**src/rtl/pe_comp_sched.sv**
```systemverilog
// Per-PE computation scheduler: for each accepted input activation it issues
// one address-stage slot per output row owned by this PE.
module pe_comp_sched #(
    parameter int ADDR_W   = 12,
    parameter int ACT_NO_W = 6,
    parameter int RANK_W   = 5,
    parameter int DATA_W   = 16,
    parameter int TRUNC_W  = 4
) (
    input  logic                clk,
    input  logic                rst,
    input  logic                cfg_valid,
    input  logic [1:0]          cfg_mode,
    input  logic [ACT_NO_W-1:0] cfg_row_no,
    input  logic [ADDR_W-1:0]   cfg_col_dim,
    input  logic [RANK_W-1:0]   cfg_rank,
    input  logic [ACT_NO_W-1:0] cfg_in_act_no,
    input  logic [TRUNC_W-1:0]  cfg_trunc,
    input  logic                act_valid,
    output logic                act_ready,
    input  logic [ADDR_W-1:0]   act_idx,
    input  logic [DATA_W-1:0]   act_value,
    input  logic                act_last,
    input  logic                stall,
    output logic [1:0]          comp_en,
    output logic [ACT_NO_W-1:0] out_act_addr,
    output logic [ADDR_W-1:0]   in_act_idx,
    output logic [DATA_W-1:0]   in_act_value,
    output logic [ADDR_W-1:0]   col_dim,
    output logic [RANK_W-1:0]   rank_no,
    output logic [ACT_NO_W-1:0] in_act_no,
    output logic [TRUNC_W-1:0]  trunc_amount,
    output logic                busy,
    output logic                done
);

    localparam logic [1:0] S_IDLE  = 2'd0;
    localparam logic [1:0] S_WAIT  = 2'd1;
    localparam logic [1:0] S_ISSUE = 2'd2;
    localparam logic [1:0] S_DONE  = 2'd3;

    logic [1:0]          state_q, state_d;
    logic [1:0]          mode_q, mode_d;
    logic [ACT_NO_W-1:0] row_no_q, row_no_d;
    logic [ADDR_W-1:0]   col_dim_q, col_dim_d;
    logic [RANK_W-1:0]   rank_q, rank_d;
    logic [ACT_NO_W-1:0] in_act_no_q, in_act_no_d;
    logic [TRUNC_W-1:0]  trunc_q, trunc_d;
    logic [ACT_NO_W-1:0] row_cnt_q, row_cnt_d;
    logic [ADDR_W-1:0]   idx_q, idx_d;
    logic [DATA_W-1:0]   value_q, value_d;
    logic                last_q, last_d;

    logic issue_fire;
    logic last_row;
    logic act_hs;

    assign issue_fire = (state_q == S_ISSUE) && !stall;
    assign last_row   = (row_cnt_q == row_no_q - ACT_NO_W'(1));
    assign act_ready  = (state_q == S_WAIT) || (issue_fire && last_row && !last_q);
    assign act_hs     = act_valid && act_ready;

    always_comb begin
        state_d     = state_q;
        mode_d      = mode_q;
        row_no_d    = row_no_q;
        col_dim_d   = col_dim_q;
        rank_d      = rank_q;
        in_act_no_d = in_act_no_q;
        trunc_d     = trunc_q;
        row_cnt_d   = row_cnt_q;
        idx_d       = idx_q;
        value_d     = value_q;
        last_d      = last_q;

        if (act_hs) begin
            idx_d   = act_idx;
            value_d = act_value;
            last_d  = act_last;
        end

        case (state_q)
            S_IDLE: begin
                if (cfg_valid && (cfg_mode != 2'd0)) begin
                    mode_d      = cfg_mode;
                    row_no_d    = cfg_row_no;
                    col_dim_d   = cfg_col_dim;
                    rank_d      = cfg_rank;
                    in_act_no_d = cfg_in_act_no;
                    trunc_d     = cfg_trunc;
                    state_d     = S_WAIT;
                end
            end
            S_WAIT: begin
                if (act_hs) begin
                    if (row_no_q != '0) begin
                        row_cnt_d = '0;
                        state_d   = S_ISSUE;
                    end else if (act_last) begin
                        state_d = S_DONE;
                    end
                end
            end
            S_ISSUE: begin
                // The counter parks on the last row so the address holds after the burst.
                if (issue_fire) begin
                    if (!last_row) begin
                        row_cnt_d = row_cnt_q + ACT_NO_W'(1);
                    end else if (last_q) begin
                        state_d = S_DONE;
                    end else if (act_hs) begin
                        row_cnt_d = '0;
                    end else begin
                        state_d = S_WAIT;
                    end
                end
            end
            default: begin
                state_d = S_IDLE;
            end
        endcase
    end

    always_ff @(posedge clk or posedge rst) begin
        if (rst) begin
            state_q     <= S_IDLE;
            mode_q      <= '0;
            row_no_q    <= '0;
            col_dim_q   <= '0;
            rank_q      <= '0;
            in_act_no_q <= '0;
            trunc_q     <= '0;
            row_cnt_q   <= '0;
            idx_q       <= '0;
            value_q     <= '0;
            last_q      <= 1'b0;
        end else begin
            state_q     <= state_d;
            mode_q      <= mode_d;
            row_no_q    <= row_no_d;
            col_dim_q   <= col_dim_d;
            rank_q      <= rank_d;
            in_act_no_q <= in_act_no_d;
            trunc_q     <= trunc_d;
            row_cnt_q   <= row_cnt_d;
            idx_q       <= idx_d;
            value_q     <= value_d;
            last_q      <= last_d;
        end
    end

    assign comp_en      = issue_fire ? mode_q : 2'd0;
    assign out_act_addr = row_cnt_q;
    assign in_act_idx   = idx_q;
    assign in_act_value = value_q;
    assign col_dim      = col_dim_q;
    assign rank_no      = rank_q;
    assign in_act_no    = in_act_no_q;
    assign trunc_amount = trunc_q;
    assign busy         = (state_q != S_IDLE);
    assign done         = (state_q == S_DONE);

endmodule

```
**config.mk**
```make
export PLATFORM = asap7
export DESIGN_NAME = pe_comp_sched
export DESIGN_NICKNAME = d
export VERILOG_FILES = /design/src/rtl/pe_comp_sched.sv
export SDC_FILE = /design/constraint.sdc
export NUM_CORES = 1
export LEC_CHECK = 0
export BUFFER_PORTS_ARGS = -buffer_cell BUFx2_ASAP7_75t_R
export CAP_MARGIN = 20
export CORE_MARGIN = 1
export CORE_UTILIZATION = 47
export CORNER = TC
export CTS_CLUSTER_DIAMETER = 15
export CTS_CLUSTER_SIZE = 10
export DETAILED_ROUTE_END_ITERATION = 6
export PLACE_DENSITY = 0.89
export RECOVER_POWER = 25
export SETUP_SLACK_MARGIN = 15.0
export SYNTH_ARGS = -nofsm -noshare
export SYNTH_HDL_FRONTEND = slang
export SYNTH_SLANG_ARGS = --single-unit
```
**constraint.sdc**
```tcl
# times in ps, capacitances in fF
create_clock -name clk -period 320 [get_ports clk]
set_input_delay 16 -clock clk [delete_from_list [all_inputs] [get_ports clk]]
set_output_delay 16 -clock clk [all_outputs]
set_load 2 [all_outputs]
```
Word level (Yosys, flattened, before mapping)
Index checks and enable logic that the tools add are counted.
Widths: inputs -> output; s select.
Cells by class
  add/sub/neg operators: 2
  eq/ne operators: 13
  muxes and demuxes: 17
  reductions and logical operators: 16
Operators with widths (number)
  $mux 6: 6
  $mux 2: 9
  $pmux 6 s2: 1
  $reduce_and 6->1: 2
  $ne 3x3->1 const B: 3
  $ne 2x2->1 const B: 4
  $add 6x1->6 const B: 1
  $eq 6x6->1: 1
  $pmux 2 s3: 1
  $reduce_bool 2->1: 3
  $reduce_bool 6->1: 1
  $sub 6x1->6 const B: 1
  $logic_and 1x1->1: 5
  $eq 2x2->1 const B: 2
  $ne 3x2->1 const B: 1
  $eq 2x1->1 const B: 1
  $logic_not 1->1: 2
  $logic_not 2->1: 1
  $ne 2x1->1 const B: 1
  $reduce_and 2->1: 1
  $logic_or 1x1->1: 1
Word-level totals
  flip-flop bits (word level): 72
  bits of input ports: 69
  output and inout port bits: 66
  logic and storage cells: 59

Longest topological paths before layout
Gate-level depths: netlist of run 1.
  depth in word-level cells: 11
  depth in mapped cells: 8
  mapped depth without buffers: 6

Least setup slack after synthesis of run 1
Ideal clock, no wire load.
  kind: reg2reg
  from: register row_no_q[2]
  to: register idx_q[10], in the netlist in_act_idx[10]
  setup time: 18.8 ps
  arrival: 294.6 ps
  required time: 301.2 ps
  slack: 6.5 ps
  stages on the path, launching flop included: 8
  buffers on the path: 1
  clock period less this slack: 313.5 ps
  cell sequence: DFFASRHQNx1 -> XOR2x2 -> OR5x1 -> NAND3x1 -> AO32x2 -> BUFx2 -> AO21x1 -> OA21x2
Between the ends
  longest elaborated chain between the ends: 6
Ends and longest elaborated chain
  start, declared: RTL line 44  | logic [ACT_NO_W-1:0] row_no_q, row_no_d;
  start signal, assigned: RTL line 140  | row_no_q <= row_no_d;
  $sub 6x1->6: RTL line 59  | assign last_row = (row_cnt_q == row_no_q - ACT_NO_W'(1));
  $eq 6x6->1: RTL line 59
  $logic_and 1x1->1 (2 in series): RTL line 60  | assign act_ready = (state_q == S_WAIT) || (issue_fire && last_row && !last_q);
  $logic_or 1x1->1: RTL line 60
  $logic_and 1x1->1: RTL line 61  | assign act_hs = act_valid && act_ready;
  end signal, assigned: RTL line 146  | idx_q <= idx_d;
  end, declared: RTL line 50  | logic [ADDR_W-1:0] idx_q, idx_d;
No other way between the ends.
A chain may end at the register's enable or synchronous reset.

Worst setup path in the final report of run 1
  from: register row_no_q[1]
  to: output port act_ready
Between the ends
  longest elaborated chain between the ends: 5
Ends and longest elaborated chain
  $sub 6x1->6: RTL line 59
  $eq 6x6->1: RTL line 59
  $logic_and 1x1->1 (2 in series): RTL line 60
  $logic_or 1x1->1: RTL line 60
  end, declared: RTL line 20  | output logic act_ready,
No other way between the ends.

==> results of run 1 <==
-- routing by layer --
layer / GRT usage / routed length [um] / share of wire / up-vias
M7: 0 / 0 / 0 / -
M5: 0.03537 / 49 / 0.031 / 0
M1: - / - / - / 1962
M6: 0 / 0 / 0 / 0
M3: 0.2361 / 851 / 0.53 / 472
M4: 0.04438 / 207 / 0.13 / 54
M2: 0.2291 / 492 / 0.31 / 2723
-- sequential cells by signal, summed over array words and instances, names as in the netlist --
register	count
col_dim	12
in_act_idx	12
in_act_no	6
in_act_value	16
last_q	1
mode_q	2
out_act_addr	6
rank_no	5
row_no_q	6
state_q	2
trunc_amount	4
-- final timing paths --
check,startpoint,slack (ps),end,depth (start not counted)
min reg2reg,out_act_addr[5]$_DFFE_PP0P_,64,out_act_addr[5]$_DFFE_PP0P_,1
max,row_no_q[1]$_DFFE_PP0P_,-24,act_ready,6
max in group asynchronous,rst,103,rank_no[1]$_DFFE_PP0P_,5
max reg2reg,row_no_q[1]$_DFFE_PP0P_,-21,in_act_idx[2]$_DFFE_PP0P_,8
min,act_value[7],4,in_act_value[7]$_DFFE_PP0P_,4
min in group asynchronous,rst,40,in_act_idx[1]$_DFFE_PP0P_,4
-- synth_stat cells, types with 5 or more instances --
master | instances | area share
AND2x2 | 5 | 0.0083
AND4x1 | 6 | 0.012
AO21x1 | 63 | 0.10
BUFx2 | 17 | 0.024
DFFASRHQNx1 | 72 | 0.52
INVx1 | 70 | 0.058
NAND2x1 | 11 | 0.018
NOR2x1 | 7 | 0.012
OA21x2 | 67 | 0.13
OAI21x1 | 7 | 0.016
OR3x1 | 7 | 0.012
XNOR2x2 | 6 | 0.018
-- area by class of cell --
class                      count  area (um^2)
sequential                    72        27.29
timing repair buffer         352        26.62
fill                         434        23.84
multi-input combinational    203        20.66
tie                           72        3.149
inverter                      70        3.062
tap                           76        2.216
clock buffer                  11       0.8019
clock inverter                 5       0.3937
-- per-stage QoR --
| stage | instances | util | power [W] |
|---|---|---|---|
| after floorplan | 437 | - | 0.001167 |
| after global placement | 643 | 0.6265 | 0.001354 |
| after detailed placement | 643 | 0.6265 | 0.001373 |
| after CTS | 807 | 0.7435 | 0.001607 |
| after global routing | 861 | 0.7794 | 0.001712 |
| final | 861 | 0.7794 | 0.001660 |
-- logic make-up after synthesis --
family | synth area share
simple gates | 0.08700
compound gates | 0.2801
xor+xnor | 0.02438
other cells | 0.0008313
flops | 0.5187
buf+inv | 0.08894
-- cells in the final DEF (no fill, tap or decap), types with 4 or more instances in the layout --
master and n:
BUFx2 333, DFFASRHQNx1 72, TIEHIx1 72, INVx1 70
OA21x2 67, AO21x1 63, BUFx3 23, NAND2x1 10
NOR2x1 7, OR3x1 7, OAI21x1 7, AND4x1 6
XNOR2x2 6, BUFx6f 6, AND2x2 5, INVx3 4
-- power by group through the flow --
stage	registers [W]	logic, W	clock network [W]
CTS	0.000520	0.000952	0.000136
global placement	0.000527	0.000826	0
global route	0.000530	0.00104	0.000145
floorplan	0.000526	0.000641	0
detailed placement	0.000532	0.000840	0
finish	0.000523	0.000999	0.000138
-- what timing repair did --
action,4_1_cts,5_1_grt
setup buffers,8,2
resized for setup,16,0
hold buffers,136,52
hold endpoints to repair,93,71
pin swaps,17,9
gates cloned,4,0
setup endpoints to repair,32,38
-- critical path, stage by stage, from the launching register on --
cell and delay (ps):
DFFASRHQNx1 86, AND5x1 49, XNOR2x2 40, NOR3x1 15
AO32x2 36, BUFx12f 20, BUFx6f 15
==> metrics.txt, run 1 <==
outcome=finished, violations left; failing checks=negative setup slack; Via Count=5,211; post-route setup TNS=-556.6 ps; vias per cell=6.052; unrepaired setup endpoints after global routing=true; Cell Pwr Density=19,710 mW/mm^2; critical path data required time=304 ps; design area=84.20 um^2; Site Rows=38; VDD IR max=8.996 mV; first-pass GRT wire length=2335 um; nets@finish=849; Net Switching=0.0006326 W; Cell Area, Placed=67.68 um^2; Worst EP arrival=328 ps; Hold Violations, Final=0; CP max FO=7; fin worst setup slack=-23.53 ps; register bit total from synthesis=72; GP Congestion=0.5951; vias in the first global route=4,923; final setup vio count=32; syn_area_per_cell=0.1438 um^2; FFs w/ async S/R, synth=1.000; total track usage=0.1114; Int Power=0.001027 W; sequential share of the synthesized area=0.5187; Synth Warn #=1; HP Class=input pin to flip-flop; cells after synthesis=366; Clock Latency Late Sink=65 ps; P&R area growth vs syn=60.02%; Clock Skew=6.167 ps; minimum clock period=343.5 ps; Setup Crit Path Kind=flip-flop to output port; die width=12.58 um; Setup crit start kind=flip-flop; fin crit share=1.074; CTS H-tree lvls=3; Antenna diodes=0; wire per inst=1.858 um; DRT Pass-1 Iters=4; fmax=2911 MHz; Max Root-Sink Buffers=2; Cell variety after synth=31; proportion of layout cells with a drive suffix above 1=0.5783; Final Hold Slack=3.936 ps; die area=158.3 um^2; DRC viols=0; Combinational Power Share=0.602; max_slew headroom=0.2355; core area=108.0 um^2; initial core utilization=0.4870; total gr overflow=0; pin count of the biggest net entering global routing=45; First DRT Iteration DRCs=103; Post-Route WL=1600 um; Final Slew Violations=0; clk slew on worst S/H paths=38 ps; Detailed Place HPWL=906.3 um; TritonCTS clock tree=built; Root Buffer=BUFx2; sequential share of power=0.315; crit path capture type=output port; Clock Power Share=0.083; pre-CTS setup slack=4.457 ps; Die Y=12.58 um; Slew @ Worst Pin=244.6 ps; IO Port Bufs=134; Cell Area, Synth=52.62 um^2; leakage power=62.02 nW; antenna viol nets, final=0; main flop type after synthesis=DFFASRHQNx1; I/O Pins=135; Max-Cap Viols=0; sw frac=0.3811; CTS Buf Count=9; TritonCTS Sinks=72
No activity file was read; power rests on OpenSTA's default activity.
==> run 2: changes to the inputs <==
Settings changed: CORE_UTILIZATION 47 to 56, PLACE_DENSITY 0.89 to 0.95, SKIP_CTS_REPAIR_TIMING from default to 1.
Clock period 320 ps to 410 ps, I/O delays scaled along.
==> metrics.txt, run 2 (synthesis gave the netlist of run 1 again) <==
DRT Pass-1 Iters=4; proportion of layout cells with a drive suffix above 1=0.5291; IO Port Bufs=134; dpl cells=626; I/O Pins=135; min-delay src=cfg_row_no[4]; Clock Latency Late Sink=65 ps; Detailed Place HPWL=859 um; slowest stage delay, CP=80 ps; Min-Delay Path Depth=2; M3 wire len=721 um; Core Util, Final=0.8549; CTS Buf Count=9; minimum clock period=383.3 ps; M4 WL=212 um; Post-Route WL=1395 um; First DRT Iteration DRCs=108; commonest non-fill, non-tap cell in the layout=BUFx2; leakage power=54.79 nW; P&R area growth vs syn=48.41%; total track usage=0.1004; HP Class=input pin to flip-flop; number of cells on the worst reg-to-reg path=8; Max Root-Sink Buffers=2; wire per inst=1.800 um; final setup vio count=0; TritonCTS Sinks=72; die width=11.69 um; critical path, cell by cell=XOR2x2, OR5x1, NAND3x1, AO32x2, BUFx10, BUFx2; commonest cells after routing, fill and taps aside=BUFx2 (274), DFFASRHQNx1 (72), TIEHIx1 (72); Cell Pwr Density=16,310 mW/mm^2; crit path capture type=output port; slowest cell on the critical path=DFFASRHQNx1; first-pass GRT wire length=1789 um; Final Slew Violations=53; Setup Crit Path Kind=flip-flop to output port; fin cells=775; max_slew headroom=-0.3399; post-route setup TNS=0 ps; CP max FO=30; critical path data required time=390 ps; DRC viols=0; Max-Cap Viols=0; fin crit share=0.9349; clk slew on worst S/H paths=38 ps; Root Buffer=BUFx2; GP Congestion=0.5532; core area=91.34 um^2; Hold Path Sink=row_no_q[4]$_DFFE_PP0P_; Worst EP arrival=363 ps; TritonCTS clock tree=built; CTS H-tree lvls=3; Setup crit start kind=flip-flop; vias in the first global route=3,904; pin count of the biggest net entering global routing=53; unrepaired setup endpoints after global routing=false; VDD IR max=5.726 mV; total gr overflow=0; die area=136.7 um^2; max reg flops=16; fmax=2609 MHz; Die Y=11.69 um; failing checks=negative hold slack, max-slew violations; M2 Wirelength=404 um; outcome=finished, violations left; Site Rows=35; reg2reg end=in_act_idx[9]$_DFFE_PP0P_; initial core utilization=0.5761; Final Hold Slack=-28.89 ps; Hold Violations, Final=14; nets@finish=769; RR Startpoint=row_no_q[1]$_DFFE_PP0P_; Via Count=4,889; Antenna diodes=0; vias per cell=6.308; Clock Skew=6.795 ps; flop-to-flop setup slack=48 ps; antenna viol nets, final=0; Slew @ Worst Pin=428.8 ps
==> run 2: cell count changes in the layout (fill, tap and decap cells not counted), moves of 2 or more <==
cell | before | now
BUFx10 | 0 | 3
BUFx2 | 333 | 274
INVx3 | 4 | 0
BUFx3 | 23 | 5
INVx4 | 0 | 2
BUFx6f | 6 | 1
==> run 2: worst max path at each step <==
stage                            startpoint                      endpoint  slack, ps
floorplan           row_no_q[2]$_DFFE_PP0P_    in_act_idx[10]$_DFFE_PP0P_         97
global route        row_no_q[2]$_DFFE_PP0P_                     act_ready         16
detailed placement  row_no_q[1]$_DFFE_PP0P_  in_act_value[12]$_DFFE_PP0P_         75
finish              row_no_q[2]$_DFFE_PP0P_                     act_ready         27
CTS                 row_no_q[2]$_DFFE_PP0P_                     act_ready         23
global placement    row_no_q[2]$_DFFE_PP0P_  in_act_value[12]$_DFFE_PP0P_         85
==> run 2: area by class of cell <==
cell class              instances  area [um^2]
flip-flops and latches         72        27.29
multi-input cells             203        20.60
inverters                      70        3.062
clock inverters                 4       0.5978
repair buffers                272        20.11
fillers                       333        13.25
well taps                      70        2.041
clock buffers                  12        1.239
tie cells                      72        3.149
==> run 2: stage by stage <==
stage | total power, W | hold slack (ps) | setup WS [ps] | cell area (um^2)
floorplan | 0.0009072 | 26.37 | 96.54 | 55.72
global placement | 0.001042 | 45.86 | 85.04 | 66.48
CTS | 0.001184 | -33.41 | 22.86 | 68.32
finish | 0.001274 | -28.89 | 26.71 | 78.09
global route | 0.001313 | -33.26 | 15.52 | 78.09
detailed placement | 0.001056 | 45.66 | 75.33 | 66.48
==> run 2: power by group <==
group	switching, W	internal [W]
registers	0.0000574	0.000358
logic	0.000345	0.000378
clock network	0.0000783	0.0000562
==> run 2: per-layer routing <==
layer  vias to the layer above  part of all wire  global-route usage
M1                        1802                 -                   -
M5                           0             0.042             0.03834
M2                        2576              0.29              0.2099
M3                         444              0.52              0.1933
M7                           -                 0                   0
M4                          67              0.15             0.05644
M6                           0                 0                   0
==> run 2: worst max-delay path: cells and delay by family, from the launching register on <==
kind | cells | cell delay, ps
AO/OA/AOI/OAI | 1 | 34
XOR/XNOR | 1 | 38
buffers and inverters | 2 | 58
flip-flops | 1 | 80
AND/OR/NAND/NOR | 2 | 80
==> run 3: changes to the inputs <==
Settings changed: MAX_ROUTING_LAYER from default to M5.
==> metrics.txt, run 3 (synthesis gave the netlist of run 1 again) <==
outcome=finished, violations left; failing checks=negative hold slack, max-capacitance violations, max-slew violations; number of cells on the worst reg-to-reg path=8; GP Congestion=0.6036; Cell Pwr Density=15,900 mW/mm^2; Setup Crit Path Kind=flip-flop to output port; nets@finish=768; Root Buffer=BUFx2; fmax=2576 MHz; CTS H-tree lvls=3; Setup crit start kind=flip-flop; TritonCTS clock tree=built; Final Hold Slack=-30.22 ps; Post-Route WL=1393 um; Net Switching=0.0004738 W; VDD IR max=5.457 mV; clk slew on worst S/H paths=40 ps; die area=136.7 um^2; CTS Buf Count=9; die width=11.69 um; total track usage=0.1323; final setup vio count=0; Antenna diodes=0; fill count=337; crit path capture type=output port; critical path data required time=390 ps; fin crit share=0.9469; first-pass GRT wire length=1808 um; minimum clock period=388.2 ps; Clock Latency Late Sink=65 ps; vias per cell=6.319; Die Y=11.69 um; proportion of layout cells with a drive suffix above 1=0.5284; Site Rows=35; sequential share of power=0.337; TritonCTS Sinks=72; pin count of the biggest net entering global routing=53; I/O Pins=135; leakage power=53.92 nW; Combinational Power Share=0.568; IO Port Bufs=134; Final Slew Violations=53; Clock Skew=6.674 ps; post-route setup TNS=0 ps; total gr overflow=0; Int Power=0.0007577 W; unrepaired setup endpoints after global routing=false; DRC viols=0; Max Root-Sink Buffers=2; Slew @ Worst Pin=451.9 ps; wire per inst=1.800 um; antenna viol nets, final=0; vias in the first global route=4,017; sw frac=0.3847; HP Class=input pin to flip-flop; max reg flops=16; Worst EP arrival=368 ps; Via Count=4,891; core area=91.34 um^2; First DRT Iteration DRCs=87; Hold Violations, Final=8; commonest cells after routing, fill and taps aside=BUFx2 (274), DFFASRHQNx1 (72), TIEHIx1 (72); Min-Delay Path Depth=2; CP max FO=30; P&R area growth vs syn=47.22%; Clock Power Share=0.095; initial core utilization=0.5761; max_slew headroom=-0.4121; Max-Cap Viols=1; DRT Pass-1 Iters=4; Detailed Place HPWL=869.2 um; commonest non-fill, non-tap cell in the layout=BUFx2
run 3: changes by cell type in the layout (fill, tap and decap cells not counted):
| cell | before | now |
|---|---|---|
| BUFx10 | 3 | 0 |
| INVx3 | 0 | 3 |
| BUFx3 | 5 | 4 |
| BUFx6f | 1 | 2 |
| CKINVDCx5p33 | 1 | 0 |
| INVx4 | 2 | 1 |
| INVx6 | 0 | 1 |
run 3: path summary, 6_finish.rpt:
check,endpoint,startpoint,slack [ps]
max,act_ready,row_no_q[2]$_DFFE_PP0P_,22
min,row_no_q[2]$_DFFE_PP0P_,cfg_row_no[2],-30
max reg2reg,in_act_value[9]$_DFFE_PP0P_,row_no_q[2]$_DFFE_PP0P_,52
min reg2reg,out_act_addr[0]$_DFFE_PP0P_,out_act_addr[0]$_DFFE_PP0P_,65
max in group asynchronous,col_dim[11]$_DFFE_PP0P_,rst,150
min in group asynchronous,col_dim[2]$_DFFE_PP0P_,rst,61
run 3: area by class of cell:
cell class              count  area, um^2  area share
repair buffers            271       19.96      0.2577
well taps                  70       2.041     0.02635
tie cells                  72       3.149     0.04066
flip-flops and latches     72       27.29      0.3523
multi-input cells         203       20.60      0.2660
clock inverters             6      0.5249    0.006776
clock buffers              10      0.8311     0.01073
inverters                  70       3.062     0.03953
run 3: critical path: stages (launching register included):
cell	delay, ps
DFFASRHQNx1	80
XOR2x2	40
OR5x1	58
NAND3x1	23
AO32x2	34
BUFx6f	30
BUFx2	30
run 3: power by group through the flow:
| stage | clock [W] | combinational (W) | sequential [W] |
|---|---|---|---|
| after CTS | 0.000115 | 0.000636 | 0.000414 |
| after detailed placement | 0 | 0.000635 | 0.000422 |
| after global placement | 0 | 0.000623 | 0.000419 |
| final | 0.000117 | 0.000700 | 0.000416 |
| after floorplan | 0 | 0.000497 | 0.000411 |
| after global routing | 0.000122 | 0.000729 | 0.000420 |
run 3: stage by stage:
step	area (um^2)	util	std cells	setup WS, ps	power, W
after CTS	67.84	0.7427	642	23.37	0.001166
final	77.46	0.8480	774	21.76	0.001232
after global placement	66.48	0.7279	626	85.02	0.001042
after floorplan	55.72	-	437	96.54	0.0009072
after detailed placement	66.48	0.7279	626	76.10	0.001057
after global routing	77.46	0.8480	774	12.42	0.001272
run 3: layer usage:
metal	GRT usage	wire, um	vias up
M2	0.2213	412	2541
M4	0.03909	206	68
M3	0.2007	715	482
M5	0.03895	58	0
M1	-	-	1800
M7	-	0	-
M6	-	0	0
